[src/rtl/mul_seq_if.sv]
// Request/response bundle of the sequential multiplier: operands and start in,
// busy/done status and the double-width product out.
interface mul_seq_if #(
  parameter int BUS_WIDTH = 16
);
  logic                   start;
  logic [BUS_WIDTH-1:0]   a;
  logic [BUS_WIDTH-1:0]   b;
  logic                   busy;
  logic                   done;
  logic [2*BUS_WIDTH-1:0] product;

  modport master (
    output start, a, b,
    input  busy, done, product
  );

  modport slave (
    input  start, a, b,
    output busy, done, product
  );
endinterface

[src/rtl/mul_seq.sv]
// Unsigned shift-and-add multiplier: one ripple adder, one iteration per cycle.
// Optional early termination when the remaining multiplier bits are zero: MUL_SEQ_EARLY_EXIT_EN.

module add #(
  parameter int WIDTH = 16
) (
  input  logic [WIDTH-1:0] a_i,
  input  logic [WIDTH-1:0] b_i,
  input  logic             cin_i,
  output logic [WIDTH-1:0] sum_o,
  output logic             cout_o
);
  always_comb begin
    logic c;
    // NOTE: blocking assignments in combinational logic; the carry must ripple bit to bit in one evaluation.
    c     = cin_i;
    sum_o = '0;
    for (int i = 0; i < WIDTH; i++) begin
      sum_o[i] = a_i[i] ^ b_i[i] ^ c;
      c        = (a_i[i] & b_i[i]) | (c & (a_i[i] ^ b_i[i]));
    end
    cout_o = c;
  end
endmodule

module mul_seq #(
  parameter int BUS_WIDTH = 16
) (
  input  logic     clk,
  input  logic     reset,
  mul_seq_if.slave bus
);
  localparam int              CW        = $clog2(BUS_WIDTH + 1);
  localparam logic [CW-1:0]   LAST_ITER = CW'(BUS_WIDTH - 1);

  typedef enum logic [1:0] {
    S_IDLE,
    S_RUN,
    S_DONE
  } state_e;

  state_e                 state_q,   state_d;
  logic [BUS_WIDTH-1:0]   mcand_q,   mcand_d;
  logic [BUS_WIDTH-1:0]   mplier_q,  mplier_d;
  logic [BUS_WIDTH-1:0]   acc_hi_q,  acc_hi_d;
  logic [BUS_WIDTH-1:0]   acc_lo_q,  acc_lo_d;
  logic [CW-1:0]          count_q,   count_d;
  logic [2*BUS_WIDTH-1:0] product_q, product_d;

  logic                   accept;
  logic                   last_iter;
  logic [BUS_WIDTH-1:0]   partial;
  logic [BUS_WIDTH-1:0]   psum;
  logic                   carry;
  logic [2*BUS_WIDTH-1:0] acc_next;
  logic                   busy;
  logic                   done;

  assign accept  = bus.start && (state_q != S_RUN);
  assign partial = mcand_q & {BUS_WIDTH{mplier_q[0]}};

  add #(.WIDTH(BUS_WIDTH)) u_add (
    .a_i    (acc_hi_q),
    .b_i    (partial),
    .cin_i  (1'b0),
    .sum_o  (psum),
    .cout_o (carry)
  );

  // The adder carry becomes the new MSB; the LSB of acc_lo drops off the bottom.
  assign acc_next = (2*BUS_WIDTH)'({carry, psum, acc_lo_q} >> 1);

`ifdef MUL_SEQ_EARLY_EXIT_EN
  logic [CW-1:0] remaining;
  logic          mplier_empty;

  // Once the shifted multiplier is zero every later iteration only shifts.
  assign mplier_empty = (mplier_q[BUS_WIDTH-1:1] == '0);
  assign remaining    = LAST_ITER - count_q;
  assign last_iter    = (count_q == LAST_ITER) || mplier_empty;
`else
  assign last_iter    = (count_q == LAST_ITER);
`endif

  always_ff @(posedge clk) begin
    // NOTE: sequential state uses non-blocking assignments so every register sees pre-edge values.
    if (reset) begin
      state_q <= S_IDLE;
    end else begin
      state_q <= state_d;
    end
  end

  always_comb begin
    // NOTE: every output of a combinational block gets a default first, so no path infers a latch.
    state_d = state_q;
    case (state_q)
      S_IDLE:  if (bus.start) state_d = S_RUN;
      S_RUN:   if (last_iter) state_d = S_DONE;
      S_DONE:  state_d = bus.start ? S_RUN : S_IDLE;
      default: state_d = S_IDLE;
    endcase
  end

  always_comb begin
    busy = 1'b0;
    done = 1'b0;
    case (state_q)
      S_RUN:   busy = 1'b1;
      S_DONE:  done = 1'b1;
      default: ;
    endcase
  end

  assign bus.busy    = busy;
  assign bus.done    = done;
  assign bus.product = product_q;

  always_comb begin
    mcand_d   = mcand_q;
    mplier_d  = mplier_q;
    acc_hi_d  = acc_hi_q;
    acc_lo_d  = acc_lo_q;
    count_d   = count_q;
    product_d = product_q;
    if (accept) begin
      mcand_d  = bus.a;
      mplier_d = bus.b;
      acc_hi_d = '0;
      acc_lo_d = '0;
      count_d  = '0;
    end else if (state_q == S_RUN) begin
      acc_hi_d = acc_next[2*BUS_WIDTH-1:BUS_WIDTH];
      acc_lo_d = acc_next[BUS_WIDTH-1:0];
      mplier_d = mplier_q >> 1;
      count_d  = count_q + CW'(1);
      if (last_iter) begin
`ifdef MUL_SEQ_EARLY_EXIT_EN
        product_d = acc_next >> remaining;
`else
        product_d = acc_next;
`endif
      end
    end
  end

  always_ff @(posedge clk) begin
    if (reset) begin
      mcand_q   <= '0;
      mplier_q  <= '0;
      acc_hi_q  <= '0;
      acc_lo_q  <= '0;
      count_q   <= '0;
      product_q <= '0;
    end else begin
      mcand_q   <= mcand_d;
      mplier_q  <= mplier_d;
      acc_hi_q  <= acc_hi_d;
      acc_lo_q  <= acc_lo_d;
      count_q   <= count_d;
      product_q <= product_d;
    end
  end
endmodule
[src/flat_wrapper.sv]
// flat-port wrapper written by rule: the top's interface ports become plain ports
module mul_seq_flat 
#(
  parameter int BUS_WIDTH = 16
)
  (clk, reset, bus_start, bus_a, bus_b, bus_busy, bus_done, bus_product);
  mul_seq_if #(.BUS_WIDTH(BUS_WIDTH)) bus_i ();
  input  logic clk;
  input  logic reset;
  input wire logic [$bits(bus_i.start)-1:0] bus_start;
  input wire logic [$bits(bus_i.a)-1:0] bus_a;
  input wire logic [$bits(bus_i.b)-1:0] bus_b;
  output wire logic [$bits(bus_i.busy)-1:0] bus_busy;
  output wire logic [$bits(bus_i.done)-1:0] bus_done;
  output wire logic [$bits(bus_i.product)-1:0] bus_product;
  assign bus_i.start = bus_start;
  assign bus_i.a = bus_a;
  assign bus_i.b = bus_b;
  assign bus_busy = bus_i.busy;
  assign bus_done = bus_i.done;
  assign bus_product = bus_i.product;
  mul_seq #(.BUS_WIDTH(BUS_WIDTH)) u_core (.clk(clk), .reset(reset), .bus(bus_i));
endmodule
[config.mk]
export PLATFORM = asap7
export DESIGN_NAME = mul_seq_flat
export DESIGN_NICKNAME = d
export VERILOG_FILES = /design/src/rtl/mul_seq_if.sv /design/src/rtl/mul_seq.sv /design/src/flat_wrapper.sv
export SDC_FILE = /design/constraint.sdc
export NUM_CORES = 1
export LEC_CHECK = 0
export ABC_AREA = 1
export BUFFER_PORTS_ARGS = -buffer_cell BUFx2_ASAP7_75t_R
export CORE_ASPECT_RATIO = 0.5
export CORE_MARGIN = 1
export CORE_UTILIZATION = 35
export CORNER = BC
export DETAILED_ROUTE_END_ITERATION = 10
export PLACE_DENSITY = 0.5
export SETUP_SLACK_MARGIN = 15.0
export SYNTH_ARGS = -nofsm -noshare
export SYNTH_HDL_FRONTEND = slang
export SYNTH_SLANG_ARGS = --single-unit
[constraint.sdc]
# times in ps, capacitances in fF
create_clock -name clk -period 1055 [get_ports clk]
set_input_delay 52.75 -clock clk [delete_from_list [all_inputs] [get_ports clk]]
set_output_delay 52.75 -clock clk [all_outputs]
set_load 5 [all_outputs]
Yosys cells after proc, flatten, opt, wreduce, memory -nomap -nowiden --
Cells that the tools add are included.
Cells by class: eq/ne operators 6, reductions and logical operators 6, mux-type cells 8, bitwise logic cells 79, add/subtract/negate cells 1
Operator list (number):
- $mux W16 | 2
- $and A1 B1 Y1 | 31
- $xor A1 B1 Y1 | 31
- $and A16 B16 Y16 | 1
- $or A1 B1 Y1 | 15
- $pmux W2 S3 | 1
- $add A5 B1 Y5 const B | 1
- $eq A5 B4 Y1 const B | 1
- $mux W2 | 2
- $ne A2 B1 Y1 const B | 2
- $mux W1 | 3
- $reduce_and A3 Y1 | 1
- $eq A2 B1 Y1 const B | 1
- $eq A2 B2 Y1 const B | 1
- $logic_not A2 Y1 | 1
- $ne A2 B2 Y1 const B | 1
- $reduce_and A2 Y1 | 1
- $reduce_bool A2 Y1 | 1
- $reduce_or A2 Y1 | 1
- $logic_and A1 B1 Y1 | 1
- $not A1 Y1 | 1
Word-level totals: register bits after elaboration 103, logic and storage cells 107, output and inout port bits 34

Longest topological paths before layout --
Gate-level depths: netlist (run 1).
depth in word-level cells 32, mapped depth 33

Cells and area by module --
Synthesis (run 1) repeated with hierarchy kept, for this count alone.
Second synthesis, totals: cells, all modules 592, area total of the unflattened synthesis 76.355 µm²
By module, submodules not included:
- mul_seq | times used 1, area an instance 70.757 µm², sequential area each 29.743 µm², cells an instance 544
- add | times used 1, area an instance 5.599 µm², sequential area each 0.000 µm², cells an instance 48

Least setup slack after synthesis (run 1) --
No wires, ideal clock.
path kind flip-flop to flip-flop, start register u_core.mplier_q[0], end register u_core.acc_hi_q[14], cell stages (with the launch flop) 34, slack 450.8 ps, data required time 1048.8 ps, buffers on the path 2, library setup time 6.2 ps, data arrival time 598.1 ps, cells stage by stage DFFHQNx1 > BUFx2 > BUFx2 > NOR2x1 > FAx1 > INVx1 > FAx1 > INVx1 > FAx1 > INVx1 > FAx1 > INVx1 > FAx1 > INVx1 > FAx1 > INVx1 > FAx1 > INVx1 > FAx1 > INVx1 > FAx1 > INVx1 > FAx1 > INVx1 > FAx1 > INVx1 > FAx1 > INVx1 > FAx1 > INVx1 > FAx1 > FAx1 > AO21x1 > AND2x2
On the way: word-level cells in the longest chain between the ends 31, elaborated cells between the ends (all ways) 60
RTL lines:
- start: declaration | RTL line mul_seq.sv:44 | logic [BUS_WIDTH-1:0] mplier_q, mplier_d;
- start signal: assignment | RTL line mul_seq.sv:157 | mplier_q <= mplier_d;
- $and A16 B16 Y16 (*) | RTL line mul_seq.sv:60 | assign partial = mcand_q & {BUS_WIDTH{mplier_q[0]}};
- $and A1 B1 Y1 / $xor A1 B1 Y1 (equally long branches) | RTL line mul_seq.sv:20 | c = (a_i[i] & b_i[i]) | (c & (a_i[i] ^ b_i[i]));
- $and A1 B1 Y1 | RTL line mul_seq.sv:20
- $or A1 B1 Y1 | RTL line mul_seq.sv:20
- $and A1 B1 Y1 | RTL line mul_seq.sv:20
- $or A1 B1 Y1 | RTL line mul_seq.sv:20
- $and A1 B1 Y1 | RTL line mul_seq.sv:20
- $or A1 B1 Y1 | RTL line mul_seq.sv:20
- (+16 left out)
- $and A1 B1 Y1 | RTL line mul_seq.sv:20
- $or A1 B1 Y1 | RTL line mul_seq.sv:20
- $and A1 B1 Y1 | RTL line mul_seq.sv:20
- $or A1 B1 Y1 | RTL line mul_seq.sv:20
- $and A1 B1 Y1 | RTL line mul_seq.sv:20
- $or A1 B1 Y1 | RTL line mul_seq.sv:20
- $xor A1 B1 Y1 (*) | RTL line mul_seq.sv:19 | sum_o[i] = a_i[i] ^ b_i[i] ^ c;
- via u_core.psum[15] | RTL line mul_seq.sv:53 | logic [BUS_WIDTH-1:0] psum;
- end signal: assignment | RTL line mul_seq.sv:158 | acc_hi_q <= acc_hi_d;
- end: declaration | RTL line mul_seq.sv:45 | logic [BUS_WIDTH-1:0] acc_hi_q, acc_hi_d;
Mark *: on every way through the listed nets, which the timed path passes. The rest lies on a longest branch. A chain may end at the register's enable or synchronous reset.

Worst setup path after layout (run 1) --
Ends and elaborated chain as after synthesis.

==> reports/metrics.yaml, run 1 <==
crit_path_max_incr_delay_ps: 91
synth-seq-area-share_pct: 41.3
clk_path_buf_depth: 2
synth_area_leaders: "DFFHQNx1 41%, NOR2x1 11%, OAI21x1 8.3%, AND2x2 7.9%, INVx1 6.8%"
grt-ovfl-total: 0
drt_first_pass_iters: 3
outcome: "finished clean"
num_rows: 37
drt-initial-drc-count: 110
fin_crit_sh_pct: 62.4
gp_congestion: 0.506
root_buffer: "BUFx4"
start_kind: "flip-flop"
hpwl_um: 761
ys.flop_type: "DFFHQNx1"
synth_area_leader_cell: "DFFHQNx1"
crit_top_cell: "FAx1"
syn_inst: 579
cts_setup_buffers: 0
antenna_left: 0
slew_headroom_pct: 21.7
grt_pass1_vias: 4267
path_max_fanout: 17
antenna_cells: 0
totalWireLength_mm: 1.10
dieArea_um2: 271
slew_violations: 0
p_per_area_nw_per_um2: 3560
die_h_um: 12.1
leakagePower_nw: 47.5
netlist_area_um2: 72.1
syn_nets: 629
h-tree-depth: 3
dr_wl_m3_um: 488
io_buffers: 68
grt_max_degree: 67
ys_types: 23
hold_buffers: 0
cts_tree: "done"
hold_path_class: "input pin to flip-flop"
setup_tns_ps: 0
num_vias: 4281
critical_path.slowest_cell: "DFFHQNx1"
start_util_pct: 35.6
coreArea_um2: 202
synth_common_cells: "112 x INVx1, 102 x DFFHQNx1, 88 x NOR2x1, 65 x AND2x2, 51 x OAI21x1"
crit_required_ps: 1104
max_freq_mhz: 1520
grt_first_pass_wirelength_mm: 1.94
placed_area_um2: 76.5
period_needed_ps: 658
setup_viol: 0
synth.most_common_cell: "INVx1"
ios: 69
syn_to_final_growth_pct: 9.02
grt_usage_pct: 5.39
wl_per_cell_um: 1.56
synth-seq-cells: 102
hold_viol: 0
drt-m2-wl_um: 509
cp-end-kind: "flip-flop"
rsz0062_at_grt: "false"
drc: 0
synth.avg_cell_area_um2: 0.124
async_reset_ff_share_pct: 0
wl_m4_um: 66
vias_per_cell: 6.06
synth_top_cell_area_share_pct: 41.3
fin_nets: 677
cts_resized: 0
crit_type: "flip-flop to flip-flop"
maxCapViolations: 0
fillers: 1071
vdd_ir_drop_max_mv: 1.11
dieWidth_um: 22.3
clock_skew_ps: 3.83
worstMarginPinSlew_ps: 251
numCtsBuffers: 9
drive_above_1_share_pct: 25.2
cp.arrival_ps: 706
clk_latency_ps: 50
postLayoutCellArea_um2: 78.6
yosys_warnings: 1
clkTransAtPathRegs_ps: 23
cts_sinks: 102
-- critical path, delay by kind of cell (launching register included) --
| kind | cells | cell delay (ps) |
|---|---|---|
| AO/OA/AOI/OAI | 1 | 23 |
| adder cells (fa/ha/maj) | 15 | 300 |
| buffers and inverters | 13 | 177 |
| flip-flops | 1 | 91 |
| AND/OR/NAND/NOR | 3 | 62 |
-- path summary, 6_finish.rpt --
kind / start / depth (start not counted) / to / slack [ps]
max reg2reg: u_core.mplier_q[0] / 32 / u_core.acc_hi_q[14] / 397
min: bus_b[13] / 3 / u_core.mplier_q[13] / 13
max: u_core.mplier_q[0] / 32 / u_core.acc_hi_q[14] / 397
min reg2reg: u_core.mcand_q[15] / 1 / u_core.mcand_q[15] / 38
-- through the flow --
step	setup slack [ps]	power, W	hold WS, ps	utilization [%]	instances
finish	397	0.000280	13.1	38.8	706
global route	359	0.000289	10.6	38.8	706
CTS	390	0.000283	11.0	38.8	706
detailed placement	385	0.000190	37.4	37.8	690
global placement	391	0.000190	36.9	37.8	690
floorplan	451	0.000186	34.0	-	579
-- cell usage in the layout (no fill, tap or decap), types with 9 or more instances in the layout --
| master | instances |
|---|---|
| DFFHQNx1 | 102 |
| FAx1 | 15 |
| AND2x2 | 65 |
| INVx1 | 111 |
| AOI22x1 | 16 |
| BUFx2 | 70 |
| AO21x1 | 31 |
| OAI21x1 | 51 |
| BUFx4 | 9 |
| NAND2x1 | 24 |
| NOR2x1 | 88 |
| AOI21x1 | 32 |
-- report_power, final --
group / leakage (nW) / total [W] / switching (W) / internal (W)
clock: 1.68 / 0.0000959 / 0.0000490 / 0.0000468
sequential: 16.7 / 0.000153 / 0.00000331 / 0.000150
combinational: 29.1 / 0.0000309 / 0.0000206 / 0.0000103
total: 47.5 / 0.000280 / 0.0000729 / 0.000207
-- cells by family after synthesis --
family                     after synthesis  share of synthesized area [%]
AOI/OAI and AO/OA                      131                           20.6
xor gates and xnor gates                 1                          0.222
adders and majority gates               15                           4.25
buffers and inverters                  146                           10.8
DFF                                    102                           41.3
and+or+nand+nor                        184                           22.9
-- sequential cells by signal, summed over array words and instances, names as in the netlist --
signal              flops
u_core.acc_lo_q        15
u_core.count_q          5
u_core.mplier_q        16
u_core.state_q          2
u_core.acc_hi_q        16
u_core.bus.product     32
u_core.mcand_q         16
-- area by class of cell --
| type | instances | area (um^2) | share of cell area (%) |
|---|---|---|---|
| Clock buffer | 15 | 1.97 | 2.50 |
| Tap cell | 74 | 2.16 | 2.75 |
| Inverter | 113 | 4.97 | 6.33 |
| Clock inverter | 1 | 0.0729 | 0.0928 |
| Timing Repair Buffer | 70 | 5.13 | 6.53 |
| Multi-Input combinational cell | 331 | 34.5 | 44.0 |
| Sequential cell | 102 | 29.7 | 37.8 |
-- layer usage --
metal  global-route usage, %  vias up  part of all wire, %
M1                         -     1810                    -
M2                      12.7     2301                   46
M3                      9.82      121                   44
M4                      2.58       49                  6.0
M5                      1.42        0                  3.2
M6                         0        0                    0
M7                         0        -                    0
(Power assumes the default switching activity.)
==> run 2: changes to the inputs <==
- ABC_AREA: 1 -> 0
- PLACE_DENSITY: 0.5 -> 0.51
- clock period: 1055 -> 670 ps (I/O delays scaled with it)
==> run 2 against run 1 <==
Compared with the run above: die area down 6.8%; maximum frequency rose by 10%; critical path type unchanged; highest routed layer unchanged; wire length increased by 9.4%; combinational power grew 100%; critical endpoint unchanged; worst setup slack got worse by 320 ps.
==> reports/metrics.yaml, run 2 <==
outcome: "finished clean"  # unchanged
wl_per_cell_um: 1.92  # was 1.56 um
clock_skew_ps: 4.18  # was 3.83 ps
antenna_left: 0  # unchanged
grt_pass1_vias: 4075  # was 4267
p_per_area_nw_per_um2: 6220  # was 3560 nW/um^2
layout_commonest_cell: "DFFHQNx1"  # was INVx1
hold_viol: 0  # unchanged
num_rows: 35  # was 37
coreArea_um2: 184  # was 202 um^2
dieArea_um2: 252  # was 271 um^2
critical_path.slowest_cell: "DFFHQNx1"  # unchanged
hold_depth: 2  # was 3
vias_per_cell: 6.82  # was 6.06
start_util_pct: 36.2  # was 35.6%
cp.arrival_ps: 647  # was 706 ps
die_h_um: 11.7  # was 12.1 um
grt_first_pass_wirelength_mm: 1.98  # was 1.94 mm
synth.avg_cell_area_um2: 0.133  # was 0.124 um^2
syn_nets: 548  # was 629
h-tree-depth: 3  # unchanged
hold_ws_ps: 2.73  # was 13.1 ps
syn_inst: 498  # was 579
synth.most_common_cell: "DFFHQNx1"  # was INVx1
ys_types: 25  # was 23
r2r_start: "u_core.mplier_q[0]"  # unchanged
synth-seq-area-share_pct: 44.7  # was 41.3%
max_freq_mhz: 1670  # was 1520 MHz
yosys_warnings: 1  # unchanged
setup_viol: 0  # unchanged
leakagePower_nw: 45.9  # was 47.5 nW
crit_top_cell: "FAx1"  # unchanged
fin_nets: 603  # was 677
cp-end-kind: "flip-flop"  # unchanged
dieWidth_um: 21.5  # was 22.3 um
totalWireLength_mm: 1.20  # was 1.10 mm
synth_top_cell_area_share_pct: 44.7  # was 41.3%
grt-ovfl-total: 0  # unchanged
fin_crit_sh_pct: 89.2  # was 62.4%
hpwl_um: 800  # was 761 um
final_cell_mix: "102 x DFFHQNx1, 95 x OA211x2, 91 x INVx1"  # was 111 x INVx1, 102 x DFFHQNx1, 88 x NOR2x1
netlist_area_um2: 66.5  # was 72.1 um^2
gp_congestion: 0.530  # was 0.506
start_kind: "flip-flop"  # unchanged
ff2ff_path_depth: 32  # unchanged
ios: 69  # unchanged
crit_required_ps: 719  # was 1104 ps
antenna_cells: 0  # unchanged
hold_path_class: "input pin to flip-flop"  # unchanged
drt_first_pass_iters: 4  # was 3
synth_area_leader_cell: "DFFHQNx1"  # unchanged
syn_to_final_growth_pct: 10.3  # was 9.02%
path_max_fanout: 4  # was 17
clkTransAtPathRegs_ps: 23  # about the same
rsz0062_at_grt: "false"  # unchanged
async_reset_ff_share_pct: 0  # unchanged
clk_latency_ps: 51  # was 50 ps
cts_sinks: 102  # unchanged
drive_above_1_share_pct: 38.1  # was 25.2%
crit_path_max_incr_delay_ps: 50  # was 91 ps
worstReg2RegEnd: "u_core.acc_hi_q[14]"  # unchanged
num_vias: 4268  # was 4281
slew_violations: 0  # unchanged
io_buffers: 68  # unchanged
grt_max_degree: 53  # was 67
synth_common_cells: "102 x DFFHQNx1, 95 x OA211x2, 91 x INVx1, 66 x NAND2x1, 29 x BUFx2"  # was 112 x INVx1, 102 x DFFHQNx1, 88 x NOR2x1, 65 x AND2x2, 51 x OAI21x1
crit_path_start: "u_core.mplier_q[0]"  # unchanged
cts_setup_buffers: 0  # unchanged
grt_usage_pct: 6.10  # was 5.39%
ys.flop_type: "DFFHQNx1"  # unchanged
worstMarginPinSlew_ps: 253  # was 251 ps
cts_tree: "done"  # unchanged
synth_area_leaders: "DFFHQNx1 45%, OA211x2 17%, NAND2x1 8.7%, INVx1 6.0%, FAx1 4.6%"  # was DFFHQNx1 41%, NOR2x1 11%, OAI21x1 8.3%, AND2x2 7.9%, INVx1 6.8%
drc: 0  # unchanged
min_to: "u_core.mcand_q[2]"  # was u_core.mplier_q[13]
drt-initial-drc-count: 153  # was 110
numCtsBuffers: 9  # unchanged
setup_tns_ps: 0  # unchanged
crit_type: "flip-flop to flip-flop"  # unchanged
hold_path_startpoint: "bus_a[2]"  # was bus_b[13]
synth-seq-cells: 102  # unchanged
r2r_setup_slack_ps: 72  # was 397 ps
slew_headroom_pct: 21.0  # was 21.7%
maxCapViolations: 0  # unchanged
clk_path_buf_depth: 2  # unchanged
largest_reg_flops: 32  # unchanged
period_needed_ps: 598  # was 658 ps
root_buffer: "BUFx4"  # unchanged
vdd_ir_drop_max_mv: 1.60  # was 1.11 mV
-- run 2: area by class of cell --
class,count,area (um^2)
multi-input cells,265,29.6
well taps,70,2.04
flip-flops and latches,102,29.7
repair buffers,82,6.01
clock buffers,12,1.71
fillers,928,110
clock inverters,2,0.146
inverters,93,4.13
-- run 2: repair_timing --
| action | CTS | global route |
|---|---|---|
| hold buffers | 11 | 1 |
| hold endpoints to repair | 11 | 1 |
| gates resized for setup | 0 | 0 |
-- run 2: critical path, delay by kind of cell (launching register included) --
family / cells / cell delay [ps]
fa+ha+maj: 15 / 293
compound gates: 1 / 27
simple gates: 2 / 42
buf+inv: 14 / 183
flops: 1 / 50
-- run 2: worst max-delay path by stage --
| stage | endpoint | slack, ps | cells past startpoint |
|---|---|---|---|
| after floorplan | u_core.acc_hi_q[14] | 55 | 33 |
| after global placement | u_core.acc_hi_q[14] | 68 | 32 |
| after detailed placement | u_core.acc_hi_q[14] | 63 | 32 |
| after CTS | u_core.acc_hi_q[14] | 67 | 32 |
| after global routing | u_core.acc_hi_q[14] | 43 | 32 |
| final | u_core.acc_hi_q[14] | 72 | 32 |
-- run 2: kinds of logic (layout without fill, tap and decap cells) --
family / Yosys count / after routing / share of synthesized area, %
adders and majority gates: 15 / 15 / 4.61
AOI/OAI and AO/OA: 142 / 142 / 25.0
and+or+nand+nor: 107 / 107 / 14.6
xor gates and xnor gates: 1 / 1 / 0.241
buffers and inverters: 131 / 189 / 10.8
DFF: 102 / 102 / 44.7
-- run 2: metrics by stage --
stage / total power (W) / std cells / utilization, % / worst slack, ps / area, um^2
final: 0.000456 / 626 / 39.9 / 72.4 / 73.3
after detailed placement: 0.000320 / 600 / 38.4 / 62.7 / 70.6
after CTS: 0.000459 / 625 / 39.9 / 67.1 / 73.2
after floorplan: 0.000312 / 498 / - / 55.1 / 66.5
after global placement: 0.000320 / 600 / 38.4 / 67.6 / 70.6
after global routing: 0.000468 / 626 / 39.9 / 43.5 / 73.3
-- run 2: routing by layer --
metal | share of wire (%) | track usage [%] | routed length [um]
M7 | 0 | 0 | 0
M3 | 42 | 10.8 | 510
M5 | 3.0 | 1.39 | 36
M4 | 8.2 | 3.24 | 99
M6 | 0 | 0 | 0
M2 | 46 | 14.6 | 556
-- run 2: power breakdown --
group / internal, W / switching, W
combinational: 0.0000307 / 0.0000313
sequential: 0.000242 / 0.00000795
clock: 0.0000673 / 0.0000762
==> run 3: changes to the inputs <==
- CTS_BUF_LIST: unset -> BUFx8_ASAP7_75t_R
==> run 3 against run 2 <==
Compared with the run above: non-clock buffer count down 12; highest routed layer unchanged; critical path depth did not move; final cell count down 1.9%; wire length rose by 0.17%; combinational power down 3%; worst hold slack improved by 6.5 ps; first-iteration DRC count increased by 6.5%; clock power increased by 4%; maximum frequency about the same.
==> reports/metrics.yaml, run 3 (synthesized netlist as in run 2, its figures left out) <==
post-place-ws_ps: 62.7  # unchanged
dieArea_um2: 252  # unchanged
drt-initial-drc-count: 163  # was 153
drive_above_1_share_pct: 36.8  # was 38.1%
postLayoutCellArea_um2: 72.6  # was 73.3 um^2
period_needed_ps: 598  # about the same
antenna_left: 0  # unchanged
die_h_um: 11.7  # unchanged
vdd_ir_drop_max_mv: 1.84  # was 1.60 mV
crit_type: "flip-flop to flip-flop"  # unchanged
multi_input_area_um2: 29.6  # unchanged
maxCapViolations: 0  # unchanged
syn_to_final_growth_pct: 9.28  # was 10.3%
h-tree-depth: 3  # unchanged
numCtsBuffers: 9  # unchanged
antenna_cells: 0  # unchanged
coreArea_um2: 184  # unchanged
gp_congestion: 0.530  # unchanged
slew_violations: 0  # unchanged
cts_resized: 0  # unchanged
slew_headroom_pct: 21.0  # about the same
grt-ovfl-total: 0  # unchanged
clkTransAtPathRegs_ps: 16  # was 23 ps
layout_commonest_cell: "DFFHQNx1"  # unchanged
outcome: "finished clean"  # unchanged
path_max_fanout: 4  # unchanged
final_cell_mix: "102 x DFFHQNx1, 95 x OA211x2, 91 x INVx1"  # unchanged
placed_area_um2: 70.6  # unchanged
cp.arrival_ps: 638  # was 647 ps
totalWireLength_mm: 1.20  # about the same
fillers: 927  # was 928
fin_nets: 591  # was 603
grt_usage_pct: 6.09  # was 6.10%
fin_crit_sh_pct: 89.2  # about the same
clk_latency_ps: 44  # was 51 ps
hold_viol: 0  # unchanged
grt_max_degree: 53  # unchanged
cp-end-kind: "flip-flop"  # unchanged
ios: 69  # unchanged
crit_family: "adder cells"  # unchanged
start_util_pct: 36.2  # unchanged
setup_viol: 0  # unchanged
num_rows: 35  # unchanged
vias_per_cell: 6.86  # was 6.82
worst_slack_ps: 72.3  # was 72.4 ps
final_cells: 614  # was 626
io_buffers: 68  # unchanged
crit_required_ps: 711  # was 719 ps
clk_path_buf_depth: 2  # unchanged
p_per_area_nw_per_um2: 6360  # was 6220 nW/um^2
largest_reg_flops: 32  # unchanged
clock_skew_ps: 3.87  # was 4.18 ps
wl_per_cell_um: 1.96  # was 1.92 um
grt_first_pass_wirelength_mm: 1.97  # was 1.98 mm
drc: 0  # unchanged
rsz0062_at_grt: "false"  # unchanged
cts_setup_buffers: 0  # unchanged
cts_sinks: 102  # unchanged
start_kind: "flip-flop"  # unchanged
worstMarginPinSlew_ps: 253  # about the same
placedCellCount: 600  # unchanged
drt_first_pass_iters: 4  # unchanged
crit_path_max_incr_delay_ps: 48  # was 50 ps
cts_tree: "done"  # unchanged
hold_path_class: "input pin to flip-flop"  # unchanged
root_buffer: "BUFx8"  # was BUFx4
num_vias: 4215  # was 4268
hold_buffers: 0  # was 11
critical_path.slowest_cell: "DFFHQNx1"  # unchanged
dieWidth_um: 21.5  # unchanged
crit_top_cell: "FAx1"  # unchanged
worst-path-buf-inv: 14  # unchanged
grt_pass1_vias: 4024  # was 4075
hpwl_um: 800  # unchanged
max_freq_mhz: 1670  # about the same
leakagePower_nw: 45.5  # was 45.9 nW
setup_tns_ps: 0  # unchanged
seqCellArea_um2: 29.7  # unchanged
[run 3: cell types whose count changed in the layout (fill, tap and decap cells not counted), sizes merged]
cell	change
BUF	-14
INV	+2
[run 3: cell type report]
class	instances	area share, %
well taps	70	2.81
multi-input cells	265	40.7
clock inverters	4	0.401
flip-flops and latches	102	40.9
clock buffers	10	2.41
repair buffers	70	7.07
inverters	93	5.68
[run 3: report_power, final]
part	switching [W]	total (W)	internal [W]
clock	0.0000789	0.000149	0.0000705
sequential	0.00000795	0.000252	0.000244
combinational	0.0000309	0.0000604	0.0000295
[run 3: metal layers]
metal / track usage (%) / vias up / wire length (um)
M2: 14.5 / 2283 / 544
M7: 0 / - / 0
M1: - / 1689 / -
M5: 1.49 / 0 / 40
M4: 3.38 / 45 / 116
M6: 0 / 0 / 0
M3: 10.7 / 198 / 501
[run 3: path summary, 6_finish.rpt]
check	start	to	slack (ps)	cells after the start
max reg2reg	u_core.mplier_q[0]	u_core.acc_hi_q[14]	72	32
min	bus_a[0]	u_core.mcand_q[0]	9	2
max	u_core.mplier_q[0]	u_core.acc_hi_q[14]	72	32
min reg2reg	u_core.mplier_q[9]	u_core.mplier_q[8]	38	1
[run 3: metrics by stage]
| stage | util (%) | total power, W | hold slack, ps |
|---|---|---|---|
| 6_report | 39.5 | 0.000462 | 9.27 |
| 5_1_grt | 39.5 | 0.000474 | 7.16 |
| 4_1_cts | 39.5 | 0.000465 | 8.08 |
| 3_5_place_dp | 38.4 | 0.000320 | 39.4 |
| 3_3_place_gp | 38.4 | 0.000320 | 39.5 |
| 2_1_floorplan | - | 0.000312 | 38.2 |
[run 3: worst reg2reg max path: cells and delay by family (launching register included)]
kind            cells  stage delay (ps)
compound gates      1               27
fa+ha+maj          15              295
buf+inv            14              184
flops               1               48
simple gates        2               42
